File: src/rtl/multicycle_control_pkg.sv
// multicycle_control_pkg: state, opcode and control-code constants for the multicycle controller.
// The JUMP state exists only when MCC_JUMP_EN is defined.
package multicycle_control_pkg;
  typedef enum logic [3:0] {
    FETCH    = 4'd0,
    DECODE   = 4'd1,
    MEMADR   = 4'd2,
    MEMRD    = 4'd3,
    MEMWB    = 4'd4,
    MEMWR    = 4'd5,
    EXEC     = 4'd6,
    RTYPEWB  = 4'd7,
    BRANCH   = 4'd8,
    ADDIEXEC = 4'd9,
    ADDIWB   = 4'd10,
`ifdef MCC_JUMP_EN
    JUMP     = 4'd11,
`endif
    ILLEGAL  = 4'd12
  } state_t;
  localparam logic [5:0] OP_R    = 6'b000000;
  localparam logic [5:0] OP_LW   = 6'b100011;
  localparam logic [5:0] OP_SW   = 6'b101011;
  localparam logic [5:0] OP_BEQ  = 6'b000100;
  localparam logic [5:0] OP_ADDI = 6'b001000;
  localparam logic [5:0] OP_J    = 6'b000010;
  localparam logic [1:0] ALU_ADD   = 2'b00;
  localparam logic [1:0] ALU_SUB   = 2'b01;
  localparam logic [1:0] ALU_FUNCT = 2'b10;
  localparam logic [1:0] SRCB_REG  = 2'b00;
  localparam logic [1:0] SRCB_FOUR = 2'b01;
  localparam logic [1:0] SRCB_IMM  = 2'b10;
  localparam logic [1:0] SRCB_BOFF = 2'b11;
  localparam logic [1:0] PCS_ALU   = 2'b00;
  localparam logic [1:0] PCS_OUT   = 2'b01;
  localparam logic [1:0] PCS_JUMP  = 2'b10;
  typedef struct packed {
    logic       pc_write;
    logic       pc_write_cond;
    logic       iord;
    logic       mem_read;
    logic       mem_write;
    logic       mem_to_reg;
    logic       ir_write;
    logic       alu_src_a;
    logic       reg_write;
    logic       reg_dst;
    logic       illegal;
    logic [1:0] pc_source;
    logic [1:0] alu_op;
    logic [1:0] alu_src_b;
  } ctrl_t;
  function automatic state_t decode_next(input logic [5:0] op);
    return op == OP_R ? EXEC :
           (op == OP_LW || op == OP_SW) ? MEMADR :
           op == OP_BEQ ? BRANCH :
           op == OP_ADDI ? ADDIEXEC :
`ifdef MCC_JUMP_EN
           op == OP_J ? JUMP :
`endif
           ILLEGAL;
  endfunction
endpackage

File: src/rtl/mcc_output_decode.sv
// mcc_output_decode: Moore control decode from state; fetch writes gated by mem_ready.
// JUMP outputs are present only when MCC_JUMP_EN is defined.
module mcc_output_decode
  import multicycle_control_pkg::*;
(
  input  state_t state,
  input  logic   mem_ready,
  output ctrl_t  ctrl
);
  always_comb begin
    ctrl = '0;
    case (state)
      FETCH: begin
        ctrl.mem_read  = 1'b1;
        ctrl.alu_src_b = SRCB_FOUR;
        ctrl.alu_op    = ALU_ADD;
        ctrl.pc_source = PCS_ALU;
        ctrl.ir_write  = mem_ready;
        ctrl.pc_write  = mem_ready;
      end
      DECODE: ctrl.alu_src_b = SRCB_BOFF;
      MEMADR, ADDIEXEC: begin
        ctrl.alu_src_a = 1'b1;
        ctrl.alu_src_b = SRCB_IMM;
      end
      MEMRD: begin
        ctrl.mem_read = 1'b1;
        ctrl.iord     = 1'b1;
      end
      MEMWR: begin
        ctrl.mem_write = 1'b1;
        ctrl.iord      = 1'b1;
      end
      MEMWB: begin
        ctrl.reg_write  = 1'b1;
        ctrl.mem_to_reg = 1'b1;
      end
      EXEC: begin
        ctrl.alu_src_a = 1'b1;
        ctrl.alu_src_b = SRCB_REG;
        ctrl.alu_op    = ALU_FUNCT;
      end
      RTYPEWB: begin
        ctrl.reg_write = 1'b1;
        ctrl.reg_dst   = 1'b1;
      end
      BRANCH: begin
        ctrl.alu_src_a     = 1'b1;
        ctrl.alu_op        = ALU_SUB;
        ctrl.pc_write_cond = 1'b1;
        ctrl.pc_source     = PCS_OUT;
      end
      ADDIWB: ctrl.reg_write = 1'b1;
`ifdef MCC_JUMP_EN
      JUMP: begin
        ctrl.pc_write  = 1'b1;
        ctrl.pc_source = PCS_JUMP;
      end
`endif
      ILLEGAL: ctrl.illegal = 1'b1;
      default: ;
    endcase
  end
endmodule

File: src/rtl/multicycle_control.sv
// multicycle_control: multicycle MIPS control FSM with memory-ready stalls.
// Define MCC_JUMP_EN to decode opcode 000010 as a jump; otherwise it is illegal.
module multicycle_control
  import multicycle_control_pkg::*;
(
  input  logic       clock,
  input  logic       reset,
  input  logic [5:0] Opcode,
  input  logic       mem_ready,
  output logic       PCWrite,
  output logic       PCWriteCond,
  output logic       IorD,
  output logic       MemRead,
  output logic       MemWrite,
  output logic       MemtoReg,
  output logic       IRWrite,
  output logic       ALUSrcA,
  output logic       RegWrite,
  output logic       RegDst,
  output logic       Illegal,
  output logic [1:0] PCSource,
  output logic [1:0] ALUOp,
  output logic [1:0] ALUSrcB,
  output logic [3:0] State
);
  state_t state;
  ctrl_t  dec;
  ctrl_t  ctrl;
  always_ff @(posedge clock or negedge reset)
    if (!reset) state <= FETCH;
    else
      case (state)
        FETCH:    if (mem_ready) state <= DECODE;
        DECODE:   state <= decode_next(Opcode);
        MEMADR:   state <= Opcode == OP_SW ? MEMWR : MEMRD;
        MEMRD:    if (mem_ready) state <= MEMWB;
        MEMWR:    if (mem_ready) state <= FETCH;
        EXEC:     state <= RTYPEWB;
        ADDIEXEC: state <= ADDIWB;
        default:  state <= FETCH;
      endcase
  mcc_output_decode u_dec (
    .state     (state),
    .mem_ready (mem_ready),
    .ctrl      (dec)
  );
  // Reset kills every control output combinationally, so an aborted access stops at once.
  assign ctrl = reset ? dec : '0;
  assign {PCWrite, PCWriteCond, IorD, MemRead, MemWrite, MemtoReg, IRWrite, ALUSrcA,
          RegWrite, RegDst, Illegal, PCSource, ALUOp, ALUSrcB} = ctrl;
  assign State = state;
endmodule

File: config.mk
export PLATFORM = asap7
export DESIGN_NAME = multicycle_control
export DESIGN_NICKNAME = d
export VERILOG_FILES = /design/src/rtl/multicycle_control_pkg.sv /design/src/rtl/mcc_output_decode.sv /design/src/rtl/multicycle_control.sv
export SDC_FILE = /design/constraint.sdc
export NUM_CORES = 1
export LEC_CHECK = 0
export CAP_MARGIN = 15
export CORE_MARGIN = 1.2
export CORE_UTILIZATION = 50
export CORNER = TC
export CTS_CLUSTER_SIZE = 8
export DETAILED_ROUTE_END_ITERATION = 16
export DONT_BUFFER_PORTS = 1
export GPL_TIMING_DRIVEN = 0
export HOLD_SLACK_MARGIN = 8.0
export PLACE_DENSITY = 0.79
export SLEW_MARGIN = 25
export SYNTH_ARGS = -nofsm -noshare
export SYNTH_HDL_FRONTEND = slang
export SYNTH_HIERARCHICAL = 1
export SYNTH_MINIMUM_KEEP_SIZE = 0
export SYNTH_SLANG_ARGS = --single-unit
export TNS_END_PERCENT = 20
File: constraint.sdc
# times in ps, capacitances in fF
create_clock -name clock -period 240 [get_ports clock]
set_input_delay 48 -clock clock [delete_from_list [all_inputs] [get_ports clock]]
set_output_delay 48 -clock clock [all_outputs]
set_load 10 [all_outputs]
==> impl_results.md, run 1 <==
* Outcome: finished with violations
* Violated checks: setup timing
* Mapped Area at 9.754 µm²
* Cell count after placement at 128
* Port Buffer Count at 0
* Final HPWL from detailed placement at 153.4 µm
* CTS tree: built
* DRC Markers at 0
* Core area at 17.71 µm²
* GPL Wtd Cong at 0.4935
* Largest stage delay, worst path at 70 ps
* # rows at 15
* TritonCTS Buffers at 3
* Family with the most delay on the worst path: flip-flops
* Max reg flops at 4
* FF-to-FF Start: State[0]$_DFFE_PN0P_
* Commonest register cell after synthesis: DFFASRHQNx1
* Mean Syn Cell Area at 0.1027 µm²
* Pre-antenna DRT Iters at 2
* Number of diodes at 0
* M4 WL at 35 µm
* I/O pins at 30
* Largest cells by area after synthesis: AND2x2, DFFASRHQNx1, AND3x1
* Longest Clk Path Bufs at 2
* Crit path DAT at 259 ps
* Layout Skew at 2.195 ps
* CP Cell Sequence: INVx4 -> BUFx6f -> XNOR2x2 -> AO21x2 -> AND2x4
* PwrDens at 34780 mW/mm²
* Vias in the first global route at 767
* Wirelength per Cell at 1.461 µm
* WL M2 at 71 µm
* Largest net degree at the start of global routing at 11
* Period utilisation layout at 1.278
* Clock-pin transition on the worst setup and hold timing paths at 11 ps
* Number of max-cap violations at 0
* Post-layout min period at 306.8 ps
* Fin util at 0.7613
* Min Hold Slack at 19.61 ps
* Fin. Hold Viols at 0
* Final Non-Filler Cells at 141
* Yosys warns at 33
* Clock latency on the worst-skew pair at 36 ps
* Slowest-stage cell, CP: DFFASRHQNx1
* Sequential fraction of the synthesis area at 0.1555
* GR Overflow Total at 0
* Die H at 6.816 µm
* Largest area contributor in the netlist: AND2x2
* RSZ-0062 raised after global routing: yes
* Min setup slack post-route at -66.80 ps
* Worst Reg-to-Reg Cells at 6
* Critical Path Start Type: flop
* Buf/Inv on CP at 2
* Critical path fanouts, max at 7
* Distinct cells, synth at 30
* Fmax at 3259 MHz
* Reg2reg setup slack at -4 ps
* Kind of critical path: reg -> out
* Die area at 46.46 µm²
* Setup TNS at -903.0 ps
* Worst-margin pin slew at 49.15 ps
* Static leakage at 0.01354 µW
* Final net count at 122
* CP endpoint kind: primary output
* Final Max Tran Viols at 0
* Commonest non-fill, non-tap cell in the layout: AND2x4
* H-tree Lvls at 1
* Root buffer cell: BUFx2
* Async set or reset register ratio after synthesis at 1.000
* WL M3 at 92 µm
* Worst setup startpoint: State[0]$_DFFE_PN0P_
* Final wirelength at 206 µm
* Synth top area share at 0.1883
* Die Span X at 6.816 µm
* First-pass GRT wire length at 334 µm
* Area Overhead vs Synth at 38.27%
* Antenna violation net count after detailed routing at 0
* Clk sinks at 4
* Synthesized instance count at 95
* Starting DRC count in detailed routing at 14
* Hold Path Class: in -> async
* Total GRT Usage at 0.05721
* Maximum vdd drop at 0.01095 V
* Most frequent cells in the layout: AND2x4, AND3x1, BUFx3, BUFx2, AND2x2
* Cell count along the critical path at 5
* Initial Util at 0.5506
* Vias at 839
* Via/cell ratio at 5.950
* Share of layout cells above drive strength 1 at 0.5225
* Synthesized flop and latch total at 4
* Worst endpoint required time at 192 ps
* Max-slew headroom at 0.8464
* Final setup fails at 18
## metal layers
layer  global-route usage  part of all wire
M7                      0                 0
M3                 0.1122              0.45
M5                0.01663             0.029
M6                      0                 0
M4                0.03996              0.17
M2                 0.1122              0.34
## layout make-up
type,count,area [µm²]
Sequential cell,4,1.516
Tap cell,30,0.8748
Timing Repair Buffer,10,0.9040
Buffer,9,1.166
Tie cell,5,0.2187
Multi-Input combinational cell,69,7.800
Fill cell,90,4.228
Inverter,11,0.7873
Clock buffer,3,0.2187
## path summary, 6_finish.rpt
check | endpoint
max in group asynchronous | State[3]$_DFFE_PN0P_
max reg2reg | State[2]$_DFFE_PN0P_
min reg2reg | State[3]$_DFFE_PN0P_
min | State[2]$_DFFE_PN0P_
min in group clock | State[1]$_DFFE_PN0P_
max | RegWrite
## metrics by stage
step | total power [µW] | setup slack, ps | area, µm²
floorplan | 370.6 | -39.74 | 10.51
global placement | 386.5 | -49.83 | 11.39
detailed placement | 388.8 | -52.30 | 11.39
CTS | 461.2 | -65.45 | 13.31
global route | 486.0 | -73.80 | 13.49
finish | 469.1 | -66.80 | 13.49
## Yosys cell counts (2+ instances only)
| cell type | number |
|---|---|
| AND2x2 | 21 |
| AND3x1 | 14 |
| INVx1 | 8 |
| BUFx2 | 5 |
| NAND2x1 | 5 |
| OR3x1 | 5 |
| DFFASRHQNx1 | 4 |
| AO21x1 | 3 |
| NOR2x1 | 3 |
| AOI21x1 | 2 |
| BUFx3 | 2 |
| BUFx6f | 2 |
| INVx2 | 2 |
| OR4x1 | 2 |
| XNOR2x2 | 2 |
## power by group
part,switching [µW],internal [µW],total (µW),leakage (µW)
logic,234,171,405,0.0127
clock network,8.44,12.6,21.0,0.000205
registers,10.0,33.0,43.0,0.000659
## logic make-up after synthesis
kind of cell    Yosys count  synth area share
compound gates           12            0.1405
xor+xnor                  4           0.06876
buf+inv                  20            0.1435
flops                     4            0.1555
other cells               2          0.008969
simple gates             53            0.4828
## repair_timing
action,in CTS,in global routing
pin swaps,10,3
endpoints found under the hold margin,4,0
hold buffers,2,0
endpoints found under the setup margin,18,18
setup buffers,5,2
gates resized for setup,26,0
cloned,1,0
Power figures use the tool's default switching activity.
==> run 2, diff against run 1 <==
CORE_UTILIZATION = 55   (was 50)
PLACE_DENSITY = 0.85   (was 0.79)
==> run 2 against run 1 <==
  * The flow still finishes with violations (setup timing)
  * Largest cell class unchanged
  * Setup slack worse by 0.94 ps
  * Die area decreased by 5.9%
  * Clock power is 2% lower
  * Combinational power fell by 2%
  * Critical path depth grew 1
  * Non-clock buffer count down 2
  * Register-to-register slack about the same
==> impl_results.md, run 2 (synthesis gave the netlist of run 1 again) <==
* # rows at 15
* Starting DRC count in detailed routing at 8
* Final HPWL from detailed placement at 155.1 µm
* Crit path DAT at 260 ps
* Layout Skew at 1.802 ps
* Outcome: finished with violations
* Fill cells at 87
* Period utilisation layout at 1.282
* Fmax at 3250 MHz
* FF-to-FF Start: State[0]$_DFFE_PN0P_
* Number of diodes at 0
* Root buffer cell: BUFx2
* Vias at 814
* Port Buffer Count at 0
* Critical path fanouts, max at 8
* Final Instance Area at 13.24 µm²
* Maximum vdd drop at 0.008088 V
* CP endpoint kind: primary output
* Area Overhead vs Synth at 35.72%
* Die area at 43.71 µm²
* Hold Path Class: in -> async
* RSZ-0062 raised after global routing: yes
* Static leakage at 0.01317 µW
* PwrDens at 34820 mW/mm²
* Cell count after placement at 128
* WL M2 at 72 µm
* CTS tree: built
* Fin. Hold Viols at 0
* First-pass GRT wire length at 336 µm
* GPL Wtd Cong at 0.5011
* Clock latency on the worst-skew pair at 35 ps
* Vias in the first global route at 781
* Commonest non-fill, non-tap cell in the layout: AND2x4
* Via/cell ratio at 5.856
* I/O pins at 30
* Worst-margin pin slew at 49.06 ps
* Final Max Tran Viols at 0
* Post-layout min period at 307.7 ps
* Final setup fails at 17
* Final wirelength at 210 µm
* Number of max-cap violations at 0
* Initial Util at 0.5792
* Critical Path Start Type: flop
* Antenna violation net count after detailed routing at 0
* DRC Markers at 0
* Kind of critical path: reg -> out
* Die H at 6.611 µm
* Highest Signal Layer: M5
* Clock-pin transition on the worst setup and hold timing paths at 10 ps
* Largest net degree at the start of global routing at 11
* Clk sinks at 4
* Total GRT Usage at 0.06299
* Final Non-Filler Cells at 139
* Violated checks: setup timing
* Longest Clk Path Bufs at 2
* Pre-CTS setup slack at -51.62 ps
* Share of layout cells above drive strength 1 at 0.5046
* Final net count at 120
* Worst endpoint required time at 192 ps
* Min setup slack post-route at -67.74 ps
* Most frequent cells in the layout: AND2x4, AND3x1, BUFx2, BUFx3
* Max reg flops at 4
* H-tree Lvls at 1
* M4 WL at 26 µm
* Wirelength per Cell at 1.511 µm
* Worst setup startpoint: State[1]$_DFFE_PN0P_
* Core area at 16.84 µm²
* TritonCTS Buffers at 3
* Pre-antenna DRT Iters at 2
* WL M3 at 103 µm
* Die Span X at 6.611 µm
* Area after DPL at 11.39 µm²
* Max-slew headroom at 0.8467
* GR Overflow Total at 0
-- run 2: changes by cell type in the layout (fill, tap and decap cells not counted), sizes merged --
cell / delta
BUF: -2
-- run 2: stage by stage --
stage               utilization  TNS [ps]  hold WS [ps]  total power (µW)
CTS                      0.7688    -878.5         21.85             447.8
global placement         0.6762    -719.1         27.18             386.2
floorplan                     -    -533.9         26.84             370.6
global route             0.7861     -1010         22.67             477.1
detailed placement       0.6762    -747.8         27.20             389.1
finish                   0.7861    -871.4         21.73             460.9
-- run 2: layer usage --
metal	vias up	track usage
M7	-	0
M6	0	0
M5	0	0.02419
M4	18	0.03526
M3	52	0.1321
M2	415	0.1152
M1	329	-
-- run 2: worst paths after layout --
check | cells after the start | slack, ps | end
min reg2reg | 2 | 87 | State[3]$_DFFE_PN0P_
max in group asynchronous | 2 | 202 | State[0]$_DFFE_PN0P_
min | 2 | 22 | State[3]$_DFFE_PN0P_
max reg2reg | 6 | -3 | State[2]$_DFFE_PN0P_
min in group clock | 3 | 47 | State[1]$_DFFE_PN0P_
max | 6 | -68 | ALUSrcB[1]
-- run 2: critical path: stages, from the launching register on --
cell	delay, ps
DFFASRHQNx1	70
INVx4	32
BUFx12f	27
INVx5	6
OR3x1	35
AOI21x1	18
AND2x4	31
-- run 2: report_power, final --
part           total (µW)  internal, µW  switching, µW
Clock                20.6          12.5           8.05
Combinational         397           165            232
Sequential           42.9          33.0           9.89
-- run 2: area by class of cell --
class                   count  area [µm²]  area share
multi-input cells          69       7.742      0.5848
plain buffers               9       1.225     0.09251
tie cells                   5      0.2187     0.01652
repair buffers              8      0.6561     0.04956
clock buffers               3      0.2187     0.01652
flip-flops and latches      4       1.516      0.1145
well taps                  30      0.8748     0.06608
inverters                  11      0.7873     0.05947
-- run 2: repair_timing --
item                                    in CTS  in global routing
cloned                                       1                  0
pin swaps                                    8                  2
resized for setup                           22                  1
hold endpoints to repair                     4                  0
setup buffers                                3                  2
hold buffers                                 2                  0
endpoints found under the setup margin      18                 18
==> run 3, diff against run 2 <==
CORE_UTILIZATION = 60   (was 55)
PLACE_DENSITY = 0.87   (was 0.85)
clock period = 380 ps   (was 240 ps; I/O delays follow)
==> run 3 against run 2 <==
  * The flow now finishes without violations
  * Die area is 5.4% lower
  * Critical path depth is 1 lower
  * Worst hold slack worse by 4.5 ps
  * Via count is 2.0% lower
  * Wire length is 10% lower
  * Setup slack better by 77 ps
  * Register-to-register slack better by 130 ps
  * Design area is 15% lower
  * Combinational power is 48% lower
  * Sequential power is 31% lower
  * Critical path type unchanged
  * Critical endpoint is now RegWrite
  * Largest power group unchanged
  * Highest routed layer unchanged
==> impl_results.md, run 3 (synthesis gave the netlist of run 1 again) <==
* Period utilisation layout at 0.9762
* Final setup fails at 0
* Fill cells at 89
* Core area at 14.90 µm²
* Area Overhead vs Synth at 14.95%
* Final Max Tran Viols at 0
* Critical Path Start Type: flop
* Root buffer cell: BUFx2
* Area after DPL at 10.70 µm²
* Min Hold Slack at 17.27 ps
* Critical path fanouts, max at 9
* Commonest non-fill, non-tap cell in the layout: AND2x2
* Most frequent cells in the layout: AND2x2, AND3x1, BUFx2, INVx1
* CTS tree: built
* Clk sinks at 4
* CP endpoint kind: primary output
* H-tree Lvls at 1
* Post-layout min period at 370.9 ps
* Share of layout cells above drive strength 1 at 0.4563
* Crit path DAT at 295 ps
* Kind of critical path: reg -> out
* Number of diodes at 0
* GPL Wtd Cong at 0.4977
* Clock latency on the worst-skew pair at 34 ps
* # rows at 14
* Layout Skew at 1.146 ps
* Static leakage at 0.009517 µW
* Pre-CTS setup slack at 7.000 ps
* Via/cell ratio at 6.092
* Wirelength per Cell at 1.443 µm
* Min setup slack post-route at 9.059 ps
* Worst endpoint required time at 304 ps
* Buf/Inv on CP at 2
* Final net count at 114
* Number of max-cap violations at 0
* Worst-margin pin slew at 83.48 ps
* Initial Util at 0.6546
* Final wirelength at 189 µm
* Maximum vdd drop at 0.004945 V
* Fin. Hold Viols at 0
* Largest net degree at the start of global routing at 13
* PwrDens at 22400 mW/mm²
* I/O pins at 30
* Max reg flops at 4
* Starting DRC count in detailed routing at 6
* Final HPWL from detailed placement at 154.8 µm
* Outcome: completed
* Pre-antenna DRT Iters at 2
* Slowest-stage cell, CP: DFFASRHQNx1
* Die H at 6.431 µm
* Die Span X at 6.431 µm
* Setup TNS at 0 ps
* Antenna violation net count after detailed routing at 0
* Port Buffer Count at 0
* Largest stage delay, worst path at 77 ps
* CP Cell Sequence: INVx2 -> INVx1 -> AND2x2 -> AO21x2 -> AND2x2
* First-pass GRT wire length at 303 µm
* Total GRT Usage at 0.05619
* TritonCTS Buffers at 3
* Vias at 798
* Clock-pin transition on the worst setup and hold timing paths at 10 ps
* Family with the most delay on the worst path: buffers and inverters
* Vias in the first global route at 735
* Final Instance Area at 11.21 µm²
* Hold Path Class: in -> async
* DRC Markers at 0
* CP most frequent cell: AND2x2
* Fmax at 2696 MHz
* Longest Clk Path Bufs at 2
* Die area at 41.36 µm²
* GR Overflow Total at 0
* Max-slew headroom at 0.7391
[run 3: changes by cell type in the layout (fill, tap and decap cells not counted), moves of 2 or more]
cell,delta
AND2x2,+15
INVx3,+2
BUFx12f,-2
BUFx3,-4
INVx4,-3
AND2x4,-15
[run 3: what timing repair did]
action                                  CTS  global route
hold buffers                              0             0
resized for setup                         4             1
endpoints found under the setup margin    9             3
setup buffers                             0             2
[run 3: metrics by stage]
| stage | total power (µW) | util | std cells |
|---|---|---|---|
| floorplan | 219.9 | - | 98 |
| detailed placement | 231.8 | 0.7182 | 126 |
| CTS | 246.9 | 0.7368 | 129 |
| global route | 260.0 | 0.7524 | 131 |
| global placement | 230.0 | 0.7182 | 126 |
| finish | 251.2 | 0.7524 | 131 |
[run 3: worst reg2reg max path: cells and delay by family, from the launching register on]
family,cells,stage delay [ps]
flip-flops,1,77
buffers and inverters,1,40
AND/OR/NAND/NOR,2,56
AO/OA/AOI/OAI,2,60
[run 3: worst paths after layout]
kind                                           start                    to  slack (ps)  depth (start not counted)
worst min register to register  State[2]$_DFFE_PN0P_  State[3]$_DFFE_PN0P_          84                          2
max in group asynchronous                      reset  State[1]$_DFFE_PN0P_         351                          0
worst min-delay path                           reset  State[2]$_DFFE_PN0P_          17                          0
worst max-delay path            State[3]$_DFFE_PN0P_              RegWrite           9                          5
min in group clock                         mem_ready  State[1]$_DFFE_PN0P_          74                          3
worst max register to register  State[1]$_DFFE_PN0P_  State[2]$_DFFE_PN0P_         129                          5
[run 3: metal layers]
layer	vias up	global-route usage	routed length, µm
M1	315	-	-
M2	399	0.1066	62
M3	59	0.09885	81
M4	25	0.03633	26
M5	0	0.03731	19
M6	0	0	0
M7	-	0	0
[run 3: area by class of cell]
cell class	count	area, µm²	area share
Multi-Input combinational cell	69	6.809	0.6073
Tie cell	5	0.2187	0.01951
Timing Repair Buffer	2	0.1750	0.01560
Inverter	11	0.6269	0.05592
Clock buffer	3	0.2187	0.01951
Buffer	9	0.8311	0.07412
Tap cell	28	0.8165	0.07282
Sequential cell	4	1.516	0.1352
[run 3: power by group]
part	switching [µW]	leakage [µW]	total (µW)	internal [µW]
combinational	131	0.00865	208	77.6
sequential	8.67	0.000659	29.5	20.9
clock	5.21	0.000205	13.2	7.94
total	145	0.00952	251	106
